--- src/rtl/btn_pkg.sv ---
// Shared types and sizing helpers for the button event unit.
// Pure declarations: no logic, no latency, no backpressure.
package btn_pkg;

  typedef enum logic [1:0] {
    BTN_IDLE    = 2'd0,
    BTN_PRESSED = 2'd1,
    BTN_HELD    = 2'd2
  } btn_state_e;

  // Bits needed to hold any value 0..max_val.
  function automatic int cnt_width(input int max_val);
    return $clog2(max_val + 1);
  endfunction

  function automatic int max_int(input int a, input int b);
    return (a > b) ? a : b;
  endfunction

endpackage

--- src/rtl/btn_channel.sv ---
// One button: 2-flop synchroniser, debouncer and press/long/repeat event FSM.
// Latency: press/release pulse DEBOUNCE_CYCLES+2 edges after first sample; no backpressure.
module btn_channel
  import btn_pkg::*;
#(
  parameter int DEBOUNCE_CYCLES = 1000000,
  parameter int LONG_CYCLES     = 100000000,
  parameter int REPEAT_CYCLES   = 20000000
) (
  input  logic clk,
  input  logic rst_n,
  input  logic btn_raw_i,
  output logic level_o,
  output logic press_o,
  output logic release_o,
  output logic long_o,
  output logic repeat_o
);

  localparam int DB_W   = cnt_width(DEBOUNCE_CYCLES);
  // One counter serves both the long-press and the repeat interval.
  localparam int HOLD_W = max_int(cnt_width(LONG_CYCLES), cnt_width(REPEAT_CYCLES));

  localparam logic [DB_W-1:0]   DB_LAST   = DB_W'(DEBOUNCE_CYCLES - 1);
  localparam logic [HOLD_W-1:0] LONG_LAST = HOLD_W'(LONG_CYCLES - 1);

  logic              sync1_q, sync2_q;
  logic              level_q, level_d;
  logic [DB_W-1:0]   db_cnt_q, db_cnt_d;
  btn_state_e        state_q, state_d;
  logic [HOLD_W-1:0] hold_cnt_q, hold_cnt_d;
  logic              press_q, press_d;
  logic              release_q, release_d;
  logic              long_q, long_d;

`ifdef BTN_AUTOREPEAT_EN
  localparam logic [HOLD_W-1:0] REP_LAST = HOLD_W'(REPEAT_CYCLES - 1);
  logic repeat_q, repeat_d;
`endif

  always_comb begin
    db_cnt_d = '0;
    level_d  = level_q;
    if (sync2_q != level_q) begin
      if (db_cnt_q == DB_LAST) begin
        level_d = ~level_q;
      end else begin
        db_cnt_d = db_cnt_q + DB_W'(1);
      end
    end
  end

  // Release is checked first so a long/repeat due on the same edge is dropped.
  always_comb begin
    state_d    = state_q;
    hold_cnt_d = hold_cnt_q;
    press_d    = 1'b0;
    release_d  = 1'b0;
    long_d     = 1'b0;
`ifdef BTN_AUTOREPEAT_EN
    repeat_d   = 1'b0;
`endif
    case (state_q)
      BTN_IDLE: begin
        if (level_q) begin
          state_d    = BTN_PRESSED;
          press_d    = 1'b1;
          hold_cnt_d = '0;
        end
      end
      BTN_PRESSED: begin
        if (!level_q) begin
          state_d    = BTN_IDLE;
          release_d  = 1'b1;
          hold_cnt_d = '0;
        end else if (hold_cnt_q == LONG_LAST) begin
          state_d    = BTN_HELD;
          long_d     = 1'b1;
          hold_cnt_d = '0;
        end else begin
          hold_cnt_d = hold_cnt_q + HOLD_W'(1);
        end
      end
      BTN_HELD: begin
        if (!level_q) begin
          state_d    = BTN_IDLE;
          release_d  = 1'b1;
          hold_cnt_d = '0;
`ifdef BTN_AUTOREPEAT_EN
        end else if (hold_cnt_q == REP_LAST) begin
          repeat_d   = 1'b1;
          hold_cnt_d = '0;
        end else begin
          hold_cnt_d = hold_cnt_q + HOLD_W'(1);
`endif
        end
      end
      default: begin
        state_d    = BTN_IDLE;
        hold_cnt_d = '0;
      end
    endcase
  end

  always_ff @(posedge clk) begin
    if (!rst_n) begin
      sync1_q    <= 1'b0;
      sync2_q    <= 1'b0;
      level_q    <= 1'b0;
      db_cnt_q   <= '0;
      state_q    <= BTN_IDLE;
      hold_cnt_q <= '0;
      press_q    <= 1'b0;
      release_q  <= 1'b0;
      long_q     <= 1'b0;
    end else begin
      sync1_q    <= btn_raw_i;
      sync2_q    <= sync1_q;
      level_q    <= level_d;
      db_cnt_q   <= db_cnt_d;
      state_q    <= state_d;
      hold_cnt_q <= hold_cnt_d;
      press_q    <= press_d;
      release_q  <= release_d;
      long_q     <= long_d;
    end
  end

`ifdef BTN_AUTOREPEAT_EN
  always_ff @(posedge clk) begin
    if (!rst_n) begin
      repeat_q <= 1'b0;
    end else begin
      repeat_q <= repeat_d;
    end
  end
  assign repeat_o = repeat_q;
`else
  assign repeat_o = 1'b0;
`endif

  assign level_o   = level_q;
  assign press_o   = press_q;
  assign release_o = release_q;
  assign long_o    = long_q;

endmodule

--- src/rtl/button_event_unit.sv ---
// NUM_BTN independent debounced button channels; auto-repeat enabled by BTN_AUTOREPEAT_EN.
// Latency: events DEBOUNCE_CYCLES+2 edges after first raw sample; no backpressure.
module button_event_unit #(
  parameter int NUM_BTN         = 5,
  parameter int DEBOUNCE_CYCLES = 1000000,
  parameter int LONG_CYCLES     = 100000000,
  parameter int REPEAT_CYCLES   = 20000000
) (
  input  logic               clk,
  input  logic               rst_n,
  input  logic [NUM_BTN-1:0] buttons,
  output logic [NUM_BTN-1:0] btn_level,
  output logic [NUM_BTN-1:0] btn_press,
  output logic [NUM_BTN-1:0] btn_release,
  output logic [NUM_BTN-1:0] btn_long,
  output logic [NUM_BTN-1:0] btn_repeat
);

  for (genvar gi = 0; gi < NUM_BTN; gi++) begin : g_ch
    btn_channel #(
      .DEBOUNCE_CYCLES (DEBOUNCE_CYCLES),
      .LONG_CYCLES     (LONG_CYCLES),
      .REPEAT_CYCLES   (REPEAT_CYCLES)
    ) u_ch (
      .clk       (clk),
      .rst_n     (rst_n),
      .btn_raw_i (buttons[gi]),
      .level_o   (btn_level[gi]),
      .press_o   (btn_press[gi]),
      .release_o (btn_release[gi]),
      .long_o    (btn_long[gi]),
      .repeat_o  (btn_repeat[gi])
    );
  end

endmodule

--- config.mk ---
export PLATFORM = ihp-sg13g2
export DESIGN_NAME = button_event_unit
export DESIGN_NICKNAME = d
export VERILOG_FILES = /design/src/rtl/btn_pkg.sv /design/src/rtl/btn_channel.sv /design/src/rtl/button_event_unit.sv
export SDC_FILE = /design/constraint.sdc
export NUM_CORES = 1
export LEC_CHECK = 0
export ABC_AREA = 1
export BUFFER_PORTS_ARGS = -buffer_cell sg13g2_buf_2
export CAP_MARGIN = 40
export CORE_MARGIN = 22
export CORE_UTILIZATION = 29
export DETAILED_ROUTE_END_ITERATION = 10
export SLEW_MARGIN = 10
export SYNTH_ARGS = -nofsm -noshare
export SYNTH_HDL_FRONTEND = slang
export SYNTH_SLANG_ARGS = --single-unit
--- constraint.sdc ---
create_clock -name clk -period 2 [get_ports clk]
set_clock_uncertainty 0.15 [all_clocks]
set_input_delay 0.2 -clock clk [delete_from_list [all_inputs] [get_ports clk]]
set_output_delay 0.2 -clock clk [all_outputs]
set_load 0.005 [all_outputs]
==> results of run 1 <==
[power by group]
| part | internal [W] | total (W) | switching, W |
|---|---|---|---|
| Sequential | 0.00747 | 0.00747 | 0.00000457 |
| Combinational | 0.0000264 | 0.000148 | 0.000121 |
| Clock | 0.00363 | 0.00531 | 0.00168 |
[final cells by class]
cell class | instances | area, sq um | share of cell area
inverters | 247 | 1360 | 0.0454
repair buffers | 189 | 1470 | 0.0491
clock buffers | 50 | 2270 | 0.0756
multi-input cells | 1026 | 9370 | 0.312
tie cells | 280 | 2030 | 0.0678
flip-flops and latches | 275 | 13500 | 0.450
[cell usage after synthesis, types with 7 or more instances]
cell type	instances
inv_1	242
nand2_2	19
buf_1	58
a21oi_1	84
nand2_1	166
nor2_1	238
nor2b_1	30
nor2b_2	19
xnor2_1	7
nand3b_1	10
nor2_2	14
nor3_1	183
and3_1	12
nor4_1	26
o21ai_1	72
nand3_1	51
nor3_2	11
nand4_1	27
nand2b_1	14
a221oi_1	15
and2_1	11
dfrbpq_1	275
[sequential cells by signal (all words and copies together) (netlist names)]
| register | count |
|---|---|
| g_ch.u_ch.long_o | 5 |
| g_ch.u_ch.sync1_q | 5 |
| g_ch.u_ch.state_q | 10 |
| g_ch.u_ch.sync2_q | 5 |
| g_ch.u_ch.db_cnt_q | 100 |
| g_ch.u_ch.level_o | 5 |
| g_ch.u_ch.release_o | 5 |
| g_ch.u_ch.press_o | 5 |
| g_ch.u_ch.hold_cnt_q | 135 |
[what timing repair did]
action,in CTS,in global routing
hold buffers,5,0
cloned,0,0
setup buffers,1,91
pin swaps,1,55
resized for setup,1,62
endpoints found under the setup margin,2,61
hold endpoints to repair,5,0
[layer usage]
metal | share of wire | wire length [microns]
Metal3 | 0.41 | 15100
Metal5 | 0 | 0
Metal2 | 0.58 | 21500
Metal4 | 0.016 | 577
[logic make-up (layout without fill, tap and decap cells)]
logic type	Yosys count	after routing
compound gates	177	177
buf+inv	307	486
flops	275	275
simple gates	841	841
other cells	2	280
xor+xnor	8	8
[worst register-to-register path, stage delays in order (launching register included)]
cell	delay (ps)
dfrbpq_1	190
inv_2	40
nor3_2	120
nand2_2	90
nor2_2	90
nand2_2	70
nor2_2	90
nand3_1	120
nor2_2	90
buf_2	90
nand2_2	70
nor3_2	150
nand3_1	140
buf_1	100
nor3_2	90
a21oi_1	90
nand2_1	50
nand2_1	40
[how the worst max path moves through the flow]
stage | end | startpoint
2_1_floorplan | g_ch[4].u_ch.hold_cnt_q[21] | g_ch[4].u_ch.hold_cnt_q[0]
3_3_place_gp | g_ch[4].u_ch.hold_cnt_q[23] | g_ch[4].u_ch.hold_cnt_q[0]
3_5_place_dp | g_ch[4].u_ch.hold_cnt_q[23] | g_ch[4].u_ch.hold_cnt_q[0]
4_1_cts | g_ch[4].u_ch.db_cnt_q[19] | g_ch[4].u_ch.db_cnt_q[0]
5_1_grt | g_ch[4].u_ch.hold_cnt_q[23] | g_ch[4].u_ch.hold_cnt_q[2]
6_report | g_ch[4].u_ch.hold_cnt_q[23] | g_ch[4].u_ch.hold_cnt_q[0]
[per-stage QoR]
stage | hold slack [ps] | worst slack (ps) | utilization
finish | 78.2 | 19.3 | 0.360
global route | 55.4 | -126 | 0.360
CTS | 41.5 | 1.25 | 0.350
detailed placement | 104 | 3.66 | 0.321
global placement | 103 | 62.3 | 0.321
floorplan | 91.2 | 197 | -
==> qor.csv, run 1 <==
stage,metric,value,unit
timing,max_slew.worst_pin.slew,335,ps
clock_tree,numCtsBuffers,44,
clock_tree,ctsHtreeMaxLevel,3,
routing,via_per_inst,5.23,
timing,totalNegativeSetupSlack,0,ps
power,p_total,0.0129,W
worst_hold_path,timing.hold.worst.class,in2reg,
routing,first_iteration_detailed_routing_drc_count,423,
global_route,groute.layer.metal4.usage,0,
routing,route.vias.total,10801,
layout,mostFrequentLayoutCell,tiehi,
global_route,via_count_of_the_first_global_routing_pass,10583,
clock_tree,worst_skew_pair.late_latency,260,ps
critical_path,cpMaxStageDelayCell,dfrbpq_1,
place,post_dp_cell_area,26800,sq um
critical_path,reg2reg_setup_slack,20,ps
critical_path,critPathRequiredTime,2000,ps
logic_synthesis,post_synth_xor_area_fraction,0.00475,
logic_synthesis,cell_type_with_the_largest_total_area_after_synthesis,dfrbpq_1,
logic_synthesis,postSynthRegisterBits,275,
logic_synthesis,synth.yosys.seq_area_share,0.551,
critical_path,critical_path.top_delay_family,simple AND/OR/NAND/NOR gates,
logic_synthesis,syn-instance-count,1610,
critical_path,worst_ep_arrival_time,1980,ps
place,dpl.cell_count,1920,
clock_tree,cts.clk_slew.worst_paths,20,ps
floorplanning,die_w,334,microns
timing,maxClockFrequency,505,MHz
critical_path,crit_path_max_incr_delay,190,ps
timing,timing.final.hold_violations,0,
critical_path,reg2reg_from,g_ch[4].u_ch.hold_cnt_q[0],
floorplanning,design.die.area,112000,sq um
logic_synthesis,synth_cell_types,35,
logic_synthesis,post_synth_and_or_nand_nor_area_fraction,0.301,
critical_path,r2r_cells,17,
clock_tree,cts_tree,built,
logic_synthesis,synth_mux_area_frac,0,
clock_tree,root_buffer,buf_16,
layout,fin_nets,2070,
global_route,globalRoutemetal3Util,0.0668,
critical_path,crit_path_cell_trace,inv_2 > nor3_2 > nand2_2 > nor2_2 > nand2_2 > nor2_2 > nand3_1 > nor2_2 > buf_2 > nand2_2 > nor3_2 > nand3_1 > buf_1 > nor3_2 > a21oi_1 > nand2_1 > nand2_1,
global_route,grt_antenna_before_repair,0,
clock_tree,cts_max_path_buffers,3,
layout,filler_cell_count,5325,
layout,area.growth.synth_to_final,22.6,%
layout,post_route_cells_drive_above_1_share,0.105,
routing,drc_errors,0,
timing,rsz0062_at_grt,yes,
routing,routed_wl,37100,microns
layout,layout.cell_area.non_filler,30000,sq um
power,cell_pwr_density,431,nW/um^2
critical_path,timing.critical_path.to_type,flip-flop,
logic_synthesis,synth_comb_area_leader,simple AND/OR/NAND/NOR gates,
worst_hold_path,hold_end,g_ch[1].u_ch.sync2_q,
logic_synthesis,synth_warn,1,
place,gpl.final_weighted_congestion,0.481,
floorplanning,num_tap_cells,0,
flow_run,number_of_max_cap_violations,0,
place,detailed_place_hpwl,27300,microns
floorplanning,io_pins,32,
logic_synthesis,synth-compound-area-share,0.0698,
floorplanning,die_y,334,microns
power,power.ir.vdd_worst,0.00786,V
critical_path,r2r-end,g_ch[4].u_ch.hold_cnt_q[23],
logic_synthesis,synthDominantCellAreaShare,0.551,
logic_synthesis,synth.area.top_cells,"dfrbpq_1 55%, nor2_1 7.1%, nor3_1 6.8%, inv_1 5.4%, nand2_1 4.9%",
timing,post-route-min-period,1980,ps
global_route,global_route.overflow_total,0,
global_route,global_route.peak_usage_layer,Metal2,
critical_path,critPathKind,reg2reg,
logic_synthesis,synth-main-ff-cell,dfrbpq_1,
place,placement.io_buffers,26,
critical_path,cp.depth,17,
critical_path,crit_path_max_fo,4,
routing,dr.pass1.iters,4,
routing,drtAntennaViolNets,0,
layout,mostFrequentLayoutCells,"275 x tiehi, 264 x dfrbpq_1, 238 x inv_1",
layout,num_antenna_cells,0,
worst_hold_path,timing.hold.worst.start,rst_n,
global_route,grt_pass1_wl,60200,microns
routing,avgRoutedWirePerCell,18.0,microns
critical_path,cp-start-kind,flip-flop,
floorplanning,placementRows,76,
timing,pins_over_slew_limit,0,
timing,final_setup_fails,0,
logic_synthesis,synth.avg_cell_area,15.2,sq um
global_route,maximum_number_of_pins_on_one_net_before_global_route_repair,9,
timing,finalCritPeriodShare,0.990,
timing,slew_headroom,0.866,
floorplanning,floorplan.core_area,83300,sq um
outcome,status,"finished, final reports clean",
floorplanning,initial_utilization,0.294,
critical_path,cp_num_buf_inv,3,
logic_synthesis,netlist_area,24500,sq um
clock_tree,cts_num_sinks,275,
power,leak_pwr,3450,nW
timing,max_fanout_violation_count,0,
layout,stdcell_count,2067,
global_route,metal2_usage,0.107,
global_route,grtUsageTotal,0.0425,
worst_hold_path,hold_path_depth,4,
Power figures use the tool's default switching activity.
==> run 2: changes to the inputs <==
--- a/config.mk
+++ b/config.mk
@@ -5,12 +5,13 @@
 export SDC_FILE = /design/constraint.sdc
 export NUM_CORES = 1
 export LEC_CHECK = 0
-export ABC_AREA = 1
 export BUFFER_PORTS_ARGS = -buffer_cell sg13g2_buf_2
 export CAP_MARGIN = 40
 export CORE_MARGIN = 22
 export CORE_UTILIZATION = 29
 export DETAILED_ROUTE_END_ITERATION = 10
+export PLACE_DENSITY = 0.45
+export RECOVER_POWER = 50
 export SLEW_MARGIN = 10
 export SYNTH_ARGS = -nofsm -noshare
 export SYNTH_HDL_FRONTEND = slang
==> run 2 against run 1 <==
Effect of this change: wire length increased by 13%; highest routed layer unchanged; worst setup slack improved by 110 ps; final area up 2.6%.
==> qor.csv, run 2 <==
stage,metric,value,unit,change
outcome,status,"finished, final reports clean",,unchanged
layout,largest_register_ffs,135,,unchanged
timing,post-route-worst-setup-slack,132,ps,was 19.3 ps
logic_synthesis,synth_common_cells,"275 x dfrbpq_1, 210 x nor2_1, 127 x nand2_1",,"was 275 x dfrbpq_1, 242 x inv_1, 238 x nor2_1"
worst_hold_path,timing.hold.worst.start,g_ch[1].u_ch.sync1_q,,was rst_n
clock_tree,ctsHtreeMaxLevel,3,,unchanged
logic_synthesis,syn-instance-count,1647,,was 1610
logic_synthesis,synthDominantCellAreaShare,0.502,,was 0.551
power,leak_pwr,3920,nW,was 3450 nW
logic_synthesis,synth.avg_cell_area,16.3,sq um,was 15.2 sq um
critical_path,crit_path_cell_trace,nand4_1 > nor4_1 > nand3_1 > a21o_1 > a21o_1,,was inv_2 > nor3_2 > nand2_2 > nor2_2 > nand2_2 > nor2_2 > nand3_1 > nor2_2 > buf_2 > nand2_2 > nor3_2 > nand3_1 > buf_1 > nor3_2 > a21oi_1 > nand2_1 > nand2_1
logic_synthesis,synth.yosys.seq_area_share,0.502,,was 0.551
clock_tree,worst_skew_pair.late_latency,280,ps,was 260 ps
critical_path,crit_path_max_incr_delay,500,ps,was 190 ps
global_route,via_count_of_the_first_global_routing_pass,11240,,was 10583
clock_tree,root_buffer,buf_16,,unchanged
routing,drc_errors,0,,unchanged
timing,final_setup_fails,0,,unchanged
critical_path,cpMaxStageDelayCell,nor4_1,,was dfrbpq_1
place,gpl.final_weighted_congestion,0.468,,was 0.481
layout,largestRegisters,"g_ch.u_ch.hold_cnt_q (135), g_ch.u_ch.db_cnt_q (100), g_ch.u_ch.state_q (10)",,unchanged
layout,mostFrequentLayoutCells,"275 x dfrbpq_1, 275 x tiehi, 210 x nor2_1",,"was 275 x tiehi, 264 x dfrbpq_1, 238 x inv_1"
clock_tree,cts.clk_slew.worst_paths,20,ps,about the same
logic_synthesis,netlist_area,26800,sq um,was 24500 sq um
floorplanning,io_pins,32,,unchanged
routing,via_per_inst,5.65,,was 5.23
layout,utilization,0.335,,was 0.360
logic_synthesis,cell_type_with_the_largest_total_area_after_synthesis,dfrbpq_1,,unchanged
critical_path,cp_num_buf_inv,0,,was 3
layout,fin_nets,1948,,was 2070
floorplanning,placementRows,80,,was 76
critical_path,critical_path.top_delay_family,simple AND/OR/NAND/NOR gates,,unchanged
routing,dr.pass1.iters,4,,unchanged
floorplanning,die_y,348,microns,was 334 microns
clock_tree,cts_tree,built,,unchanged
timing,fin_worst_hold_slack,109,ps,was 78.2 ps
worst_hold_path,timing.hold.worst.class,reg2reg,,was in2reg
routing,drtAntennaViolNets,0,,unchanged
layout,max_flop_register,g_ch.u_ch.hold_cnt_q,,unchanged
floorplanning,die_w,348,microns,was 334 microns
clock_tree,post_cts.resized_instances,0,,was 1
floorplanning,initial_utilization,0.292,,was 0.294
routing,top_signal_layer_used,Metal4,,unchanged
timing,max_slew.worst_pin.slew,486,ps,was 335 ps
layout,register_area,13500,sq um,about the same
logic_synthesis,synth.most_common_cell,dfrbpq_1,,unchanged
critical_path,timing.critical_path.to_type,flip-flop,,unchanged
logic_synthesis,synth_cell_types,39,,was 35
flow_run,number_of_max_cap_violations,0,,unchanged
place,detailed_place_hpwl,30800,microns,was 27300 microns
clock_tree,cts_num_sinks,275,,unchanged
layout,num_antenna_cells,0,,unchanged
global_route,maximum_number_of_pins_on_one_net_before_global_route_repair,9,,unchanged
critical_path,worst_setup_path_startpoint,g_ch[2].u_ch.hold_cnt_q[5],,was g_ch[4].u_ch.hold_cnt_q[0]
routing,routedLengthmetal2,22300,microns,was 21500 microns
critical_path,cp_common_cell,a21o_1,,
logic_synthesis,postSynthRegisterBits,275,,unchanged
routing,first_iteration_detailed_routing_drc_count,345,,was 423
critical_path,worst_ep_arrival_time,1880,ps,was 1980 ps
global_route,grt_pass1_wl,67900,microns,was 60200 microns
critical_path,reg2reg_from,g_ch[2].u_ch.hold_cnt_q[5],,was g_ch[4].u_ch.hold_cnt_q[0]
layout,multi_input_comb_area,11600,sq um,was 9370 sq um
power,cell_pwr_density,424,nW/um^2,was 431 nW/um^2
critical_path,critPathKind,reg2reg,,unchanged
clock_tree,cts_max_path_buffers,3,,unchanged
timing,finalCritPeriodShare,0.934,,was 0.990
timing,totalNegativeSetupSlack,0,ps,unchanged
place,placement.io_buffers,26,,unchanged
timing,timing.final.hold_violations,0,,unchanged
global_route,global_route.overflow_total,0,,unchanged
place,pre_cts_ws,225,ps,was 3.66 ps
timing,post-route-min-period,1870,ps,was 1980 ps
global_route,grtUsageTotal,0.0453,,was 0.0425
timing,rsz0062_at_grt,no,,was yes
layout,post_route_cells_drive_above_1_share,0.0432,,was 0.105
power,power.ir.vdd_worst,0.0131,V,was 0.00786 V
layout,filler_cell_count,6015,,was 5325
critical_path,crit_path_max_fo,6,,was 4
layout,area.growth.synth_to_final,14.6,%,was 22.6%
clock_tree,numCtsBuffers,44,,unchanged
logic_synthesis,synth_warn,1,,unchanged
logic_synthesis,synth.area.top_cells,"dfrbpq_1 50%, nor2_1 5.7%, xor2_1 4.5%, xnor2_1 4.2%, nand4_1 4.1%",,"was dfrbpq_1 55%, nor2_1 7.1%, nor3_1 6.8%, inv_1 5.4%, nand2_1 4.9%"
critical_path,reg2reg_setup_slack,130,ps,was 20 ps
timing,maxClockFrequency,535,MHz,was 505 MHz
critical_path,critPathRequiredTime,2010,ps,was 2000 ps
logic_synthesis,synth-main-ff-cell,dfrbpq_1,,unchanged
floorplanning,design.die.area,121000,sq um,was 112000 sq um
routing,route.vias.total,10980,,was 10801
floorplanning,num_tap_cells,0,,unchanged
critical_path,cp-start-kind,flip-flop,,unchanged
routing,metal3_length,19300,microns,was 15100 microns
floorplanning,floorplan.core_area,91900,sq um,was 83300 sq um
timing,pins_over_slew_limit,0,,unchanged
routing,routed_wl,41900,microns,was 37100 microns
routing,avgRoutedWirePerCell,21.5,microns,was 18.0 microns
global_route,grt_antenna_before_repair,0,,unchanged
timing,slew_headroom,0.806,,was 0.866
timing,max_fanout_violation_count,0,,unchanged
routing,metal4RoutedLength,320,microns,was 577 microns
## run 2: metrics by stage
stage	area, sq um	std cells	power, W
after floorplan	28900	1925	0.00768
after global placement	28400	1888	0.00772
after detailed placement	28500	1889	0.00772
after CTS	30800	1945	0.0132
after global routing	30800	1945	0.0134
final	30800	1945	0.0130
## run 2: worst register-to-register path, delay by kind of cell, from the launching register on
family / cells / stage delay, ps
simple gates: 3 / 1110
flops: 1 / 230
compound gates: 2 / 260
## run 2: power breakdown
group / switching, W / internal [W]
logic: 0.000128 / 0.0000412
clock network: 0.00173 / 0.00363
registers: 0.0000130 / 0.00749
## run 2: layout make-up
class | instances | share of cell area
Sequential cell | 275 | 0.438
Multi-Input combinational cell | 1152 | 0.378
Clock buffer | 50 | 0.0737
Tie cell | 280 | 0.0660
Timing Repair Buffer | 120 | 0.0326
Inverter | 68 | 0.0121
## run 2: logic make-up after synthesis
family          share of synthesized area
mux                               0.00203
flops                               0.502
other cells                      0.000541
compound gates                     0.0608
xor+xnor                           0.0865
buf+inv                            0.0643
simple gates                        0.284
## run 2: layer usage
| metal | GRT usage | up-vias |
|---|---|---|
| Metal1 | - | 6117 |
| Metal4 | 0 | 0 |
| Metal3 | 0.0771 | 67 |
| Metal5 | 0 | - |
| Metal2 | 0.107 | 4796 |
## run 2: repair_timing
action,4_1_cts,5_1_grt
setup buffers,0,0
endpoints found under the hold margin,7,0
hold buffers,6,0
## run 2: worst paths after layout
check / end / cells past startpoint
worst max-delay path: g_ch[2].u_ch.hold_cnt_q[12] / 5
worst max register to register: g_ch[2].u_ch.hold_cnt_q[12] / 5
worst min-delay path: g_ch[1].u_ch.sync2_q / 1
worst min register to register: g_ch[1].u_ch.sync2_q / 1
==> run 3: changes to the inputs <==
--- a/config.mk
+++ b/config.mk
@@ -9,6 +9,7 @@
 export CAP_MARGIN = 40
 export CORE_MARGIN = 22
 export CORE_UTILIZATION = 29
+export CTS_CLUSTER_SIZE = 8
 export DETAILED_ROUTE_END_ITERATION = 10
 export PLACE_DENSITY = 0.45
 export RECOVER_POWER = 50
==> constraint.sdc (replaced) <==
create_clock -name clk -period 1.85 [get_ports clk]
set_clock_uncertainty 0.15 [all_clocks]
set_input_delay 0.185 -clock clk [delete_from_list [all_inputs] [get_ports clk]]
set_output_delay 0.185 -clock clk [all_outputs]
set_load 0.005 [all_outputs]
==> run 3 against run 2 <==
Effect of this change: final area is essentially flat; total power up 8.1%; sequential share of layout area about the same; critical path type unchanged; register-to-register slack better by 70 ps; maximum frequency rose by 14%; critical path depth rose by 1; cell count increased by 0.41%; wire length grew 1.1%; combinational power is 6% higher.
==> qor.csv, run 3 (synthesized netlist as in run 2, its figures left out) <==
stage,metric,value,unit,change
layout,stdcell_count,1953,,was 1945
routing,avgRoutedWirePerCell,21.7,microns,was 21.5 microns
place,gpl.final_weighted_congestion,0.468,,about the same
critical_path,crit_path_max_fo,7,,was 6
routing,via_per_inst,5.64,,was 5.65
layout,largest_register_ffs,135,,unchanged
critical_path,r2r_cells,6,,was 5
power,cell_pwr_density,459,nW/um^2,was 424 nW/um^2
layout,post_route_cells_drive_above_1_share,0.0399,,was 0.0432
layout,fin_nets,1956,,was 1948
global_route,global_route.overflow_total,0,,unchanged
timing,max_slew.worst_pin.slew,374,ps,was 486 ps
global_route,grt_antenna_before_repair,0,,unchanged
clock_tree,numCtsBuffers,44,,unchanged
timing,post-route-min-period,1650,ps,was 1870 ps
floorplanning,initial_utilization,0.292,,unchanged
critical_path,crit_path_max_incr_delay,300,ps,was 500 ps
floorplanning,io_pins,32,,unchanged
worst_hold_path,hold_end,g_ch[3].u_ch.sync2_q,,was g_ch[1].u_ch.sync2_q
power,power.ir.vdd_worst,0.00595,V,was 0.0131 V
timing,max_fanout_violation_count,0,,unchanged
place,placement.io_buffers,26,,unchanged
timing,totalNegativeSetupSlack,0,ps,unchanged
routing,route.vias.total,11008,,was 10980
routing,first_iteration_detailed_routing_drc_count,386,,was 345
critical_path,reg2reg_setup_slack,200,ps,was 130 ps
routing,dr.pass1.iters,4,,unchanged
place,dpl.cell_count,1898,,was 1889
floorplanning,placementRows,80,,unchanged
floorplanning,die_y,348,microns,unchanged
clock_tree,worst_skew_pair.late_latency,270,ps,was 280 ps
critical_path,cp_common_cell,nand4_1,,was a21o_1
layout,mostFrequentLayoutCells,"275 x dfrbpq_1, 275 x tiehi, 210 x nor2_1",,unchanged
layout,layout.cell_area.non_filler,30700,sq um,was 30800 sq um
place,detailed_place_hpwl,31500,microns,was 30800 microns
floorplanning,num_tap_cells,0,,unchanged
place,post_dp_cell_area,28500,sq um,about the same
global_route,via_count_of_the_first_global_routing_pass,11579,,was 11240
flow_run,number_of_max_cap_violations,0,,unchanged
routing,drc_errors,0,,unchanged
worst_hold_path,timing.hold.worst.start,g_ch[3].u_ch.sync1_q,,was g_ch[1].u_ch.sync1_q
critical_path,cp-start-kind,flip-flop,,unchanged
clock_tree,cts_max_path_buffers,3,,unchanged
critical_path,worst_ep_arrival_time,1640,ps,was 1880 ps
timing,rsz0062_at_grt,no,,unchanged
clock_tree,cts.clk_slew.worst_paths,20,ps,about the same
critical_path,critPathKind,reg2reg,,unchanged
floorplanning,die_w,348,microns,unchanged
timing,finalCritPeriodShare,0.890,,was 0.934
clock_tree,ctsHtreeMaxLevel,3,,unchanged
outcome,status,"finished, final reports clean",,unchanged
global_route,grtUsageTotal,0.0466,,was 0.0453
routing,drtAntennaViolNets,0,,unchanged
global_route,globalRoutemetal3Util,0.0785,,was 0.0771
clock_tree,post_cts_hold_buffer_count,5,,was 6
clock_tree,cts_num_sinks,275,,unchanged
critical_path,r2r-end,g_ch[0].u_ch.hold_cnt_q[14],,was g_ch[2].u_ch.hold_cnt_q[12]
critical_path,reg2reg_from,g_ch[0].u_ch.hold_cnt_q[1],,was g_ch[2].u_ch.hold_cnt_q[5]
floorplanning,design.die.area,121000,sq um,unchanged
floorplanning,floorplan.core_area,91900,sq um,unchanged
critical_path,critPathRequiredTime,1850,ps,was 2010 ps
timing,maxClockFrequency,608,MHz,was 535 MHz
worst_hold_path,timing.hold.worst.class,reg2reg,,unchanged
clock_tree,cts_setup_buffers,0,,unchanged
timing,slew_headroom,0.851,,was 0.806
clock_tree,cts_tree,built,,unchanged
layout,area.growth.synth_to_final,14.5,%,was 14.6%
clock_tree,root_buffer,buf_16,,unchanged
critical_path,crit_path_cell_trace,nand4_1 > or2_1 > or4_1 > buf_1 > nand4_1 > nand3_1,,was nand4_1 > nor4_1 > nand3_1 > a21o_1 > a21o_1
global_route,global_route.peak_usage_layer,Metal2,,unchanged
layout,max_flop_register,g_ch.u_ch.hold_cnt_q,,unchanged
layout,largestRegisters,"g_ch.u_ch.hold_cnt_q (135), g_ch.u_ch.db_cnt_q (100), g_ch.u_ch.state_q (10)",,unchanged
global_route,groute.layer.metal4.usage,0,,unchanged
critical_path,cpMaxStageDelayCell,or4_1,,was nor4_1
worst_hold_path,hold_path_depth,1,,unchanged
clock_tree,post_cts.resized_instances,0,,unchanged
global_route,maximum_number_of_pins_on_one_net_before_global_route_repair,9,,unchanged
timing,pins_over_slew_limit,0,,unchanged
routing,routed_wl,42300,microns,was 41900 microns
timing,final_setup_fails,0,,unchanged
layout,num_antenna_cells,0,,unchanged
critical_path,timing.critical_path.to_type,flip-flop,,unchanged
global_route,metal2_usage,0.111,,was 0.107
global_route,grt_pass1_wl,70100,microns,was 67900 microns
power,leak_pwr,3940,nW,was 3920 nW
timing,timing.final.hold_violations,0,,unchanged
run 3: cell types whose count changed in the layout (fill, tap and decap cells not counted):
| cell | before | now |
|---|---|---|
| buf_1 | 98 | 111 |
| buf_4 | 1 | 0 |
| buf_8 | 3 | 0 |
| dlygate4sd3_1 | 6 | 5 |
| nand2b_1 | 25 | 26 |
| nand2b_2 | 1 | 0 |
| nor3_1 | 37 | 38 |
| nor3_2 | 3 | 2 |
run 3: final cells by class:
type	count	area (sq um)
Clock buffer	50	2270
Fill cell	5987	61100
Inverter	68	372
Multi-Input combinational cell	1152	11600
Sequential cell	275	13500
Tie cell	280	2030
Timing Repair Buffer	128	996
run 3: per-stage QoR:
stage               power, W  utilization  hold WS [ps]  worst slack (ps)
floorplan            0.00830            -          99.0               419
global placement     0.00835        0.310           102               171
detailed placement   0.00835        0.310           102               166
CTS                   0.0143        0.336          31.3               167
global route          0.0145        0.335           113              43.4
finish                0.0141        0.335           107               204
run 3: worst max path at each step:
stage                               startpoint                           to
floorplan           g_ch[2].u_ch.hold_cnt_q[0]  g_ch[2].u_ch.hold_cnt_q[19]
global placement      g_ch[1].u_ch.db_cnt_q[0]    g_ch[1].u_ch.db_cnt_q[12]
detailed placement    g_ch[2].u_ch.db_cnt_q[0]    g_ch[2].u_ch.db_cnt_q[18]
CTS                   g_ch[2].u_ch.db_cnt_q[0]    g_ch[2].u_ch.db_cnt_q[18]
global route          g_ch[2].u_ch.db_cnt_q[0]    g_ch[2].u_ch.db_cnt_q[18]
finish              g_ch[0].u_ch.hold_cnt_q[1]  g_ch[0].u_ch.hold_cnt_q[14]
run 3: critical path, delay by kind of cell, from the launching register on:
kind          cells  cell delay (ps)
buf+inv           1              170
flops             1              230
simple gates      5              960
run 3: report_power, final:
| part | total (W) | switching, W | internal, W |
|---|---|---|---|
| Combinational | 0.000179 | 0.000137 | 0.0000412 |
| Clock | 0.00581 | 0.00188 | 0.00393 |
| Sequential | 0.00811 | 0.0000138 | 0.00810 |
| Total | 0.0141 | 0.00203 | 0.0121 |
run 3: metal layers:
metal / share of wire / wire (microns) / up-vias
Metal1: - / - / 6133
Metal3: 0.46 / 19400 / 89
Metal5: 0 / 0 / -
Metal2: 0.54 / 22700 / 4786
Metal4: 0.0078 / 329 / 0
